===== config.mk =====
export PLATFORM = asap7
export DESIGN_NAME = scct_ccx_channel
export DESIGN_NICKNAME = d
export VERILOG_FILES = /design/src/rtl/scct_ccx_channel.sv
export SDC_FILE = /design/constraint.sdc
export NUM_CORES = 1
export LEC_CHECK = 0
export BUFFER_PORTS_ARGS = -buffer_cell BUFx4_ASAP7_75t_R
export CAP_MARGIN = 30
export CORE_ASPECT_RATIO = 0.5
export CORE_UTILIZATION = 60
export CORNER = WC
export DETAILED_ROUTE_END_ITERATION = 8
export HOLD_SLACK_MARGIN = 15.0
export PLACE_DENSITY_LB_ADDON = 0.05
export SLEW_MARGIN = 25
export SYNTH_ARGS = -nofsm -noshare
export SYNTH_HDL_FRONTEND = slang
export SYNTH_SLANG_ARGS = --single-unit

===== constraint.sdc =====
# times in ps, capacitances in fF
create_clock -name clk -period 660 [get_ports clk]
set_input_delay 33 -clock clk [delete_from_list [all_inputs] [get_ports clk]]
set_output_delay 33 -clock clk [all_outputs]
set_load 0.5 [all_outputs]

===== src/rtl/scct_ccx_channel.sv =====
// SCCT capture/compare channel: filtered input capture into a FIFO, output compare,
// edge-aligned PWM and a four-register host interface.
module scct_ccx_channel #(
  parameter int unsigned CTR_WIDTH  = 16,
  parameter int unsigned FIFO_DEPTH = 4,
  parameter int unsigned FILT_LEN   = 3
) (
  input  logic                 clk,
  input  logic                 rst,
  input  logic [CTR_WIDTH-1:0] counter,
  input  logic                 counter_changed,
  input  logic                 wr_en,
  input  logic                 rd_en,
  input  logic [1:0]           addr,
  input  logic [CTR_WIDTH-1:0] wr_data,
  output logic [CTR_WIDTH-1:0] rd_data,
  output logic                 irq_o,
  input  logic                 pin_i,
  output logic                 pin_o,
  output logic                 pin_oe
);

  localparam int unsigned PTR_W  = (FIFO_DEPTH > 1) ? $clog2(FIFO_DEPTH) : 1;
  localparam int unsigned CNT_W  = PTR_W + 1;
  localparam int unsigned FCNT_W = (FILT_LEN > 1) ? $clog2(FILT_LEN + 1) : 1;
  localparam int unsigned STAT_W = CNT_W + 3;

  localparam logic [1:0] ADDR_CTRL   = 2'd0;
  localparam logic [1:0] ADDR_CC     = 2'd1;
  localparam logic [1:0] ADDR_STATUS = 2'd2;
  localparam logic [1:0] ADDR_FORCE  = 2'd3;

  typedef enum logic [1:0] {
    MODE_IC  = 2'b00,
    MODE_OC  = 2'b01,
    MODE_PWM = 2'b10,
    MODE_OFF = 2'b11
  } mode_e;

  mode_e               mode;
  logic [1:0]          action;
  logic                irq_en;
  logic [CTR_WIDTH-1:0] cc_reg;
  logic                ocf;
  logic                ovf;

  logic [1:0]          sync;
  logic                filt;
  logic                filt_d;
  logic [FCNT_W-1:0]   filt_cnt;

  logic [CTR_WIDTH-1:0] mem [FIFO_DEPTH];
  logic [PTR_W-1:0]    wr_ptr;
  logic [PTR_W-1:0]    rd_ptr;
  logic [CNT_W-1:0]    count;

  logic wr_ctrl, mode_chg, is_ic, is_oc, is_pwm;
  logic rise, fall, push_req, pop_req, full, do_push, ovf_set;
  logic oc_match, ctr_zero, force_hit, ocf_set, status_wr, icf;
  logic pin_o_nxt;
  logic [STAT_W-1:0] status_vec;

  assign wr_ctrl   = wr_en && (addr == ADDR_CTRL);
  assign mode_chg  = wr_ctrl && (wr_data[1:0] != mode);
  assign is_ic     = (mode == MODE_IC);
  assign is_oc     = (mode == MODE_OC);
  assign is_pwm    = (mode == MODE_PWM);
  assign rise      = filt && !filt_d;
  assign fall      = !filt && filt_d;
  assign push_req  = is_ic && !mode_chg && ((action[0] && rise) || (action[1] && fall));
  assign pop_req   = is_ic && rd_en && (addr == ADDR_CC) && (count != '0);
  assign full      = (count == CNT_W'(FIFO_DEPTH));
  assign do_push   = push_req && (!full || pop_req);
  assign ovf_set   = push_req && full && !pop_req;
  assign oc_match  = counter_changed && (counter == cc_reg);
  assign ctr_zero  = counter_changed && (counter == '0);
  assign force_hit = wr_en && (addr == ADDR_FORCE) && wr_data[0];
  assign ocf_set   = oc_match && (is_oc || is_pwm);
  assign status_wr = wr_en && (addr == ADDR_STATUS);
  assign icf       = (count != '0);
  assign status_vec = {count, ovf, ocf, icf};

  // Synchroniser and glitch filter; filt only moves after FILT_LEN agreeing samples.
  always_ff @(posedge clk or posedge rst) begin
    if (rst) begin
      sync     <= '0;
      filt     <= 1'b0;
      filt_d   <= 1'b0;
      filt_cnt <= '0;
    end else begin
      sync   <= {sync[0], pin_i};
      filt_d <= filt;
      if (sync[1] == filt) begin
        filt_cnt <= '0;
      end else if (filt_cnt == FCNT_W'(FILT_LEN - 1)) begin
        filt     <= sync[1];
        filt_cnt <= '0;
      end else begin
        filt_cnt <= filt_cnt + FCNT_W'(1);
      end
    end
  end

  // Capture FIFO; a mode change flushes it.
  always_ff @(posedge clk or posedge rst) begin
    if (rst) begin
      wr_ptr <= '0;
      rd_ptr <= '0;
      count  <= '0;
      for (int i = 0; i < FIFO_DEPTH; i++) mem[i] <= '0;
    end else if (mode_chg) begin
      wr_ptr <= '0;
      rd_ptr <= '0;
      count  <= '0;
    end else begin
      if (do_push) begin
        mem[wr_ptr] <= counter;
        wr_ptr      <= wr_ptr + PTR_W'(1);
      end
      if (pop_req) rd_ptr <= rd_ptr + PTR_W'(1);
      case ({do_push, pop_req})
        2'b10:   count <= count + CNT_W'(1);
        2'b01:   count <= count - CNT_W'(1);
        default: count <= count;
      endcase
    end
  end

  // Output pin next value for compare and PWM modes.
  always_comb begin
    pin_o_nxt = pin_o;
    if (is_oc && (oc_match || force_hit)) begin
      case (action)
        2'b01:   pin_o_nxt = 1'b1;
        2'b10:   pin_o_nxt = 1'b0;
        2'b11:   pin_o_nxt = !pin_o;
        default: pin_o_nxt = pin_o;
      endcase
    end else if (is_pwm) begin
      if (oc_match)      pin_o_nxt = 1'b0;
      else if (ctr_zero) pin_o_nxt = (cc_reg != '0);
    end
    if (mode_chg) pin_o_nxt = 1'b0;
  end

  // Control, compare, flags, pin and interrupt registers.
  always_ff @(posedge clk or posedge rst) begin
    if (rst) begin
      mode   <= MODE_IC;
      action <= '0;
      irq_en <= 1'b0;
      cc_reg <= '0;
      ocf    <= 1'b0;
      ovf    <= 1'b0;
      pin_o  <= 1'b0;
      pin_oe <= 1'b0;
      irq_o  <= 1'b0;
    end else begin
      if (wr_ctrl) begin
        mode   <= mode_e'(wr_data[1:0]);
        action <= wr_data[3:2];
        irq_en <= wr_data[4];
        pin_oe <= (wr_data[1:0] == MODE_OC) || (wr_data[1:0] == MODE_PWM);
      end
      if (wr_en && (addr == ADDR_CC) && !is_ic) cc_reg <= wr_data;

      if (mode_chg || (status_wr && wr_data[1])) ocf <= 1'b0;
      else if (ocf_set)                          ocf <= 1'b1;

      if (mode_chg || (status_wr && wr_data[2])) ovf <= 1'b0;
      else if (ovf_set)                          ovf <= 1'b1;

      pin_o <= pin_o_nxt;
      irq_o <= irq_en && (icf || ocf || ovf);
    end
  end

  // Register read mux; CC shows the FIFO head in capture mode.
  always_comb begin
    rd_data = '0;
    case (addr)
      ADDR_CTRL:   rd_data = CTR_WIDTH'({irq_en, action, mode});
      ADDR_CC:     rd_data = is_ic ? (icf ? mem[rd_ptr] : '0) : cc_reg;
      ADDR_STATUS: rd_data = CTR_WIDTH'(status_vec);
      default:     rd_data = '0;
    endcase
  end

endmodule


==> impl_metrics.json, run 1 <==
{
  "p_leak_nw": 1110,
  "postCtsSetupRepairBufs": 0,
  "clk_pin_slew_ps": 50,
  "synth_cell_types": 35,
  "relSlewSlack_pct": 30.7,
  "hpwl_um": 1220,
  "regArea_um2": 39.0,
  "vias": 6310,
  "hold_slack_ps": 18.2,
  "drt_iter0_markers": 181,
  "ys_top_cells_by_area": "DFFASRHQNx1, OA21x2, NAND2x1",
  "crit_type": "flop to flop",
  "async_flop_share_pct": 100,
  "powerDensity_mw_per_mm2": 5050,
  "synthFlopType": "DFFASRHQNx1",
  "maxCapViolations": 0,
  "die_height_um": 10.5,
  "dp_slack_ps": 76.5,
  "rsz0062_at_grt": "no",
  "slew_violations": 0,
  "diodes": 0,
  "nNetsFinal": 868,
  "io_pins": 59,
  "final_cell_area_um2": 104,
  "wirelength_um": 1800,
  "yosysWarningCount": 1,
  "fillers": 774,
  "fp-row-count": 31,
  "reg2regPathDepth": 9,
  "grt_pass1_wl_um": 2890,
  "tightest_slew_ps": 222,
  "syn_area_um2": 86.7,
  "synth_seq_cells": 103,
  "hold_viol_final": 0,
  "core_um2": 142,
  "setup_viol": 0,
  "die_w_um": 19.0,
  "cts_made_buffers": 9,
  "final_cell_mix": "NAND2x1, OA21x2, DFFASRHQNx1, TIEHIx1, BUFx2",
  "largest_reg_flops": 64,
  "track_usage_pct": 11.3,
  "worstPathRequired_ps": 732,
  "final_common_cell": "NAND2x1",
  "crit_fanout": 15,
  "clockRootBuffer": "BUFx4",
  "ant_nets": 0,
  "wl_per_cell_um": 2.01,
  "finalCritPeriodShare_pct": 91.0,
  "placed_cell_area_um2": 96.5,
  "finClkSkew_ps": 9.26,
  "yosys.area.top_type_share_pct": 45.0,
  "synth_area_leader_cell": "DFFASRHQNx1",
  "period_needed_ps": 601,
  "syn_to_final_growth_pct": 20.1,
  "clock_latency_ps": 100,
  "setup_tns_ps": 0,
  "multi_input_area_um2": 41.1,
  "min_path_cells": 4,
  "clock_path_buffers": 2,
  "place_congestion": 0.555,
  "vias_per_cell": 7.05,
  "cp-end-kind": "flop",
  "cts-htree-levels": 3,
  "avgSynthCellArea_um2": 0.143,
  "grt_max_degree": 59,
  "postLayoutSetupSlackWorst_ps": 59.5,
  "cts_tree": "done",
  "ys_seq_area_share_pct": 45.0,
  "die_area_um2": 200,
  "ir_worst_vdd_mv": 1.67,
  "gr-total-overflow": 0,
  "drc_errors": 0,
  "crit_arrival_ps": 673,
  "clock-sinks": 103,
  "max_freq_ghz": 1.67,
  "synthCells": 606,
  "grt_pass1_vias": 5738,
  "port-buffer-count": 58,
  "min_path_type": "input pin to flop",
  "critPathLaunchType": "flop",
  "status": "finished clean",
  "start_util_pct": 61.1,
  "dr.pass1.iters": 4,
  "layout-drive-gt1-share_pct": 42.5
}
per-stage QoR:
step           utilization, %  total power [W]  std cells
6_report                 73.4         0.000525        895
5_1_grt                  73.4         0.000543        895
4_1_cts                  73.1         0.000524        893
3_5_place_dp             68.0         0.000442        806
3_3_place_gp             68.0         0.000440        806
2_1_floorplan               -         0.000414        708
critical path, cell delays in order, from the launching register on:
cell and delay, ps:
DFFASRHQNx1 134, NAND3x2 36, AND5x2 78, NOR2x1 25, OR3x1 66, OR3x2 75
BUFx10 50, BUFx10 45, NAND2x1 22, OA21x2 35
Yosys cell counts (all sizes together) (9+ instances only):
| cell type | count |
|---|---|
| INV | 61 |
| OR4 | 9 |
| AND3 | 11 |
| AND2 | 11 |
| NAND2 | 133 |
| OA21 | 116 |
| DFFASRHQN | 103 |
| BUF | 39 |
| NOR2 | 16 |
| AO21 | 14 |
| OA211 | 34 |
| OR3 | 10 |
| XNOR2 | 18 |
layer usage:
layer  routed length [µm]  vias to the layer above  track usage (%)
M1                      -                     2353                -
M2                    670                     3472             28.4
M3                    864                      438             22.5
M4                    236                       47             2.89
M5                     32                        0             1.67
M6                      0                        0                0
M7                      0                        -                0
cell type report:
type | instances | share of cell area [%]
Inverter | 61 | 2.60
Clock buffer | 10 | 0.952
Multi-Input combinational cell | 402 | 39.4
Tap cell | 62 | 1.74
Timing Repair Buffer | 148 | 12.4
Tie cell | 103 | 4.33
Sequential cell | 103 | 37.5
Clock inverter | 6 | 1.04
cell families (layout without fill, tap and decap cells):
| group | Yosys count | in the layout | synth area share (%) |
|---|---|---|---|
| simple gates | 201 | 201 | 21.3 |
| xor+xnor | 22 | 22 | 4.07 |
| other cells | 1 | 103 | 0.0504 |
| buf+inv | 100 | 225 | 7.58 |
| flops | 103 | 103 | 45.0 |
| compound gates | 179 | 179 | 22.0 |
report_power, final:
group	switching (W)	internal, W
clock network	0.0000531	0.0000259
logic	0.0000789	0.000124
registers	0.0000406	0.000202
total	0.000173	0.000352
repair_timing:
action / in CTS / in global routing
gates resized for setup: 0 / 0
endpoints found under the setup margin: 0 / 0
hold buffers: 71 / 0
hold endpoints to repair: 146 / 0
final timing paths:
| path | from | endpoint | slack [ps] |
|---|---|---|---|
| min reg2reg | sync[0] | sync[1] | 68 |
| max in group asynchronous | rst | mem[37] | 416 |
| min | wr_data[2] | ovf | 18 |
| max | count[2] | mem[59] | 59 |
| min in group asynchronous | rst | count[0] | 41 |
| max reg2reg | count[2] | mem[59] | 59 |
Note: power is estimated with default switching activity, not from simulation.
==> run 2: changes to the inputs <==
--- a/config.mk
+++ b/config.mk
@@ -13,7 +13,8 @@
 export DETAILED_ROUTE_END_ITERATION = 8
 export HOLD_SLACK_MARGIN = 15.0
 export PLACE_DENSITY_LB_ADDON = 0.05
-export SLEW_MARGIN = 25
+export REMOVE_ABC_BUFFERS = 1
+export SETUP_SLACK_MARGIN = 40.0
 export SYNTH_ARGS = -nofsm -noshare
 export SYNTH_HDL_FRONTEND = slang
 export SYNTH_SLANG_ARGS = --single-unit
==> run 2 against run 1 <==
Critical path type unchanged. Combinational power down 2%. Highest routed layer unchanged. Largest cell class unchanged. Sequential share of layout area up 0.25 points. Clock skew down 0.050 ps. Design area down 0.66%.
==> impl_metrics.json, run 2 (same netlist as run 1, synthesis figures left out) <==
{
  "status": "finished clean",
  "clock-sinks": 103,
  "drt_iter0_markers": 194,
  "finalCritPeriodShare_pct": 91.0,
  "m2_usage_pct": 28.6,
  "p_leak_nw": 1090,
  "die_w_um": 19.0,
  "critPathLaunchType": "flop",
  "vias": 6381,
  "use_m3_pct": 21.9,
  "final_common_cell": "NAND2x1",
  "seqPwrFrac_pct": 46.6,
  "setup_viol": 0,
  "final_cell_mix": "NAND2x1, OA21x2, DFFASRHQNx1, TIEHIx1, BUFx2",
  "io_pins": 59,
  "placed_cell_area_um2": 96.2,
  "hpwl_um": 1170,
  "layout-drive-gt1-share_pct": 42.1,
  "crit_type": "flop to flop",
  "fp-row-count": 31,
  "cts_tree": "done",
  "slew_violations": 0,
  "crit_arrival_ps": 673,
  "syn_to_final_growth_pct": 19.3,
  "ant_nets": 0,
  "cts-htree-levels": 3,
  "top_usage_layer": "M2",
  "track_usage_pct": 11.2,
  "max_freq_ghz": 1.66,
  "ir_worst_vdd_mv": 1.52,
  "switchingPower_w": 0.000171,
  "grt_pass1_vias": 5644,
  "min_path_type": "input pin to flop",
  "rsz0062_at_grt": "no",
  "power.internal_w": 0.000354,
  "die_height_um": 10.5,
  "nNetsFinal": 862,
  "drc_errors": 0,
  "powerDensity_mw_per_mm2": 5080,
  "dr.pass1.iters": 3,
  "core_um2": 142,
  "start_util_pct": 61.1,
  "worstPathRequired_ps": 732,
  "final_cell_area_um2": 103,
  "wirelength_um": 1790,
  "tightest_slew_ps": 264,
  "grt_pass1_wl_um": 2850,
  "clock_latency_ps": 101,
  "pwr-share-clk_pct": 15.5,
  "wl_per_cell_um": 2.01,
  "clock_path_buffers": 2,
  "grt_max_degree": 67,
  "ctsResizeCount": 0,
  "setup_tns_ps": 0,
  "cts_made_buffers": 9,
  "largest_reg_flops": 64,
  "p_sw_share_pct": 32.5,
  "port-buffer-count": 58,
  "diodes": 0,
  "period_needed_ps": 601,
  "cts_hold_repair.buffers": 69,
  "place_congestion": 0.571,
  "grt_use_m4_pct": 2.72,
  "die_area_um2": 200,
  "cp-end-kind": "flop",
  "gr-total-overflow": 0,
  "hold_viol_final": 0,
  "vias_per_cell": 7.18,
  "combPwrFrac_pct": 37.9,
  "relSlewSlack_pct": 17.7,
  "fillers": 781,
  "maxCapViolations": 0,
  "clockRootBuffer": "BUFx4",
  "clk_pin_slew_ps": 52,
  "postCtsSetupRepairBufs": 0,
  "finClkSkew_ps": 9.21,
  "crit_fanout": 32
}
## run 2: stage by stage
step	setup slack (ps)	hold slack (ps)	power [W]	std cells	utilization [%]
6_report	59.2	21.8	0.000526	889	72.9
5_1_grt	46.3	17.4	0.000543	889	72.9
4_1_cts	70.8	16.1	0.000525	886	72.7
3_5_place_dp	78.4	51.6	0.000441	801	67.8
3_3_place_gp	87.1	51.6	0.000438	801	67.8
2_1_floorplan	6.65	14.1	0.000406	669	-
## run 2: layer usage
layer | wire length, µm | part of all wire [%]
M5 | 27 | 1.5
M2 | 689 | 38
M7 | 0 | 0
M4 | 232 | 13
M3 | 841 | 47
M6 | 0 | 0
## run 2: area by class of cell
cell class | instances | area, µm² | share of cell area [%]
clock buffers | 10 | 1.12 | 1.09
clock inverters | 6 | 0.846 | 0.817
inverters | 61 | 2.71 | 2.62
multi-input cells | 402 | 41.1 | 39.7
flip-flops and latches | 103 | 39.0 | 37.7
well taps | 62 | 1.81 | 1.75
tie cells | 103 | 4.51 | 4.36
repair buffers | 142 | 12.3 | 11.9
## run 2: final timing paths
kind,startpoint,endpoint,slack [ps],cells past startpoint
worst max-delay path,count[1],mem[57],59,8
worst min-delay path,wr_data[7],cc_reg[7],22,4
worst max register to register,count[1],mem[57],59,8
worst min register to register,sync[0],sync[1],67,1
max in group asynchronous,rst,mem[62],438,5
min in group asynchronous,rst,pin_oe,34,4
## run 2: power by group through the flow
stage	sequential [W]	combinational, W	clock [W]
floorplan	0.000250	0.000156	0
global placement	0.000248	0.000189	0
detailed placement	0.000248	0.000192	0
CTS	0.000244	0.000198	0.0000822
global route	0.000248	0.000209	0.0000858
finish	0.000245	0.000199	0.0000816
## run 2: worst max-delay path, cell delays in order, from the launching register on
cell and delay, ps:
DFFASRHQNx1 142, NAND3x2 49, AND5x2 80, NOR2x1 26
OR3x1 67, OR3x2 61, BUFx5 59, NAND2x1 34
OA21x2 37
==> run 3: changes to the inputs <==
--- a/config.mk
+++ b/config.mk
@@ -12,6 +12,7 @@
 export CORNER = WC
 export DETAILED_ROUTE_END_ITERATION = 8
 export HOLD_SLACK_MARGIN = 15.0
+export MAX_ROUTING_LAYER = M5
 export PLACE_DENSITY_LB_ADDON = 0.05
 export REMOVE_ABC_BUFFERS = 1
 export SETUP_SLACK_MARGIN = 40.0
==> run 3 against run 2 <==
Sequential power barely moved. Setup slack improved by 7.5 ps. Register-to-register slack improved by 7 ps. Worst hold slack got worse by 1.6 ps. Via count barely moved. Critical path type unchanged. Non-clock buffer count fell by 1. Count of clock-buffer cells in the layout did not move.
==> impl_metrics.json, run 3 (same netlist as run 1, synthesis figures left out) <==
{
  "status": "finished clean",
  "tightest_slew_ps": 204,
  "port-buffer-count": 58,
  "clock_latency_ps": 99,
  "start_util_pct": 61.1,
  "grt_max_degree": 66,
  "slew_violations": 0,
  "syn_to_final_growth_pct": 19.4,
  "powerDensity_mw_per_mm2": 5070,
  "ant_nets": 0,
  "cp.buffers_inverters": 1,
  "m2_usage_pct": 28.1,
  "rsz0062_at_grt": "no",
  "hpwl_um": 1170,
  "nNetsFinal": 861,
  "crit_type": "flop to flop",
  "setup_tns_ps": 0,
  "path_cells": "NAND3x2 -> AND5x2 -> NOR2x1 -> OR3x1 -> OR3x2 -> BUFx5 -> NAND2x1 -> OA21x2",
  "p_leak_nw": 1090,
  "use_m3_pct": 22.4,
  "place_congestion": 0.607,
  "slowest_delay_ps": 142,
  "clock-sinks": 103,
  "largest_reg_flops": 64,
  "vias": 6375,
  "critPathLaunchType": "flop",
  "grt_pass1_wl_um": 2870,
  "final_common_cell": "NAND2x1",
  "dp_slack_ps": 80.7,
  "clock_path_buffers": 2,
  "crit_slowest_cell": "DFFASRHQNx1",
  "finalCritPeriodShare_pct": 89.9,
  "cts-htree-levels": 3,
  "io_pins": 59,
  "postCtsSetupRepairBufs": 0,
  "fp-row-count": 31,
  "track_usage_pct": 14.6,
  "drc_errors": 0,
  "die_height_um": 10.5,
  "min_path_type": "input pin to flop",
  "finClkSkew_ps": 8.91,
  "cts_made_buffers": 9,
  "setup_viol": 0,
  "relSlewSlack_pct": 36.4,
  "layout-drive-gt1-share_pct": 42.0,
  "gr-total-overflow": 0,
  "critPathTopFamily": "simple AND/OR/NAND/NOR gates",
  "core_um2": 142,
  "max_freq_ghz": 1.69,
  "hold_viol_final": 0,
  "grt_pass1_vias": 5791,
  "cp-end-kind": "flop",
  "die_w_um": 19.0,
  "dr.pass1.iters": 3,
  "die_area_um2": 200,
  "clk_pin_slew_ps": 48,
  "grt_use_m4_pct": 2.58,
  "final_cell_area_um2": 104,
  "clockRootBuffer": "BUFx4",
  "wirelength_um": 1800,
  "vias_per_cell": 7.18,
  "maxCapViolations": 0,
  "cts_tree": "done",
  "power_w": 0.000525,
  "top_usage_layer": "M2",
  "crit_fanout": 32,
  "placed_cell_area_um2": 96.2,
  "wl_per_cell_um": 2.02,
  "worstPathRequired_ps": 730,
  "hold_slack_ps": 20.2,
  "drt_iter0_markers": 131,
  "final_cell_mix": "NAND2x1, OA21x2, DFFASRHQNx1, TIEHIx1, BUFx2",
  "postLayoutSetupSlackWorst_ps": 66.7,
  "crit_arrival_ps": 664,
  "ir_worst_vdd_mv": 1.48,
  "period_needed_ps": 593,
  "diodes": 0
}
-- run 3: cell types whose count changed in the layout (fill, tap and decap cells not counted) --
cell,previous run,this run
BUFx2,77,76
INVx6,1,0
INVx3,0,1
CKINVDCx5p33,0,1
INVx4,3,2
-- run 3: final cells by class --
cell class / count / area [µm²]
clock inverters: 6 / 1.04
well taps: 62 / 1.81
tie cells: 103 / 4.51
inverters: 61 / 2.71
flip-flops and latches: 103 / 39.0
clock buffers: 10 / 1.12
repair buffers: 141 / 12.3
fillers: 775 / 38.4
multi-input cells: 402 / 41.1
-- run 3: layer usage --
metal	wire (µm)	up-vias	share of wire, %
M6	0	0	0
M5	31	0	1.7
M7	0	-	0
M1	-	2339	-
M4	217	40	12
M3	856	414	48
M2	690	3582	38
-- run 3: worst min-delay path, cell delays in order --
cell   delay [ps]
BUFx2          23
BUFx2          26
BUFx4          37
BUFx2          29
-- run 3: power by group --
group	switching (W)	leakage, nW	internal (W)
clock network	0.0000519	29.4	0.0000293
registers	0.0000426	287	0.000202
logic	0.0000759	776	0.000122
total	0.000170	1090	0.000354
-- run 3: stage by stage --
stage / std cells / util [%]
2_1_floorplan: 669 / -
3_3_place_gp: 801 / 67.8
3_5_place_dp: 801 / 67.8
4_1_cts: 887 / 72.9
5_1_grt: 888 / 73.0
6_report: 888 / 73.0
-- run 3: final timing paths --
check | start | endpoint | slack (ps) | cells after the start
hold reg to reg | sync[0] | sync[1] | 67 | 1
hold / removal | pin_i | sync[0] | 20 | 4
max in group asynchronous | rst | mem[15] | 429 | 5
min in group asynchronous | rst | action[0] | 30 | 4
setup / recovery | count[1] | mem[41] | 67 | 8
setup reg to reg | count[1] | mem[41] | 67 | 8
-- run 3: repair_timing --
item	CTS	global route
gates resized for setup	0	0
hold endpoints to repair	140	1
hold buffers	70	1
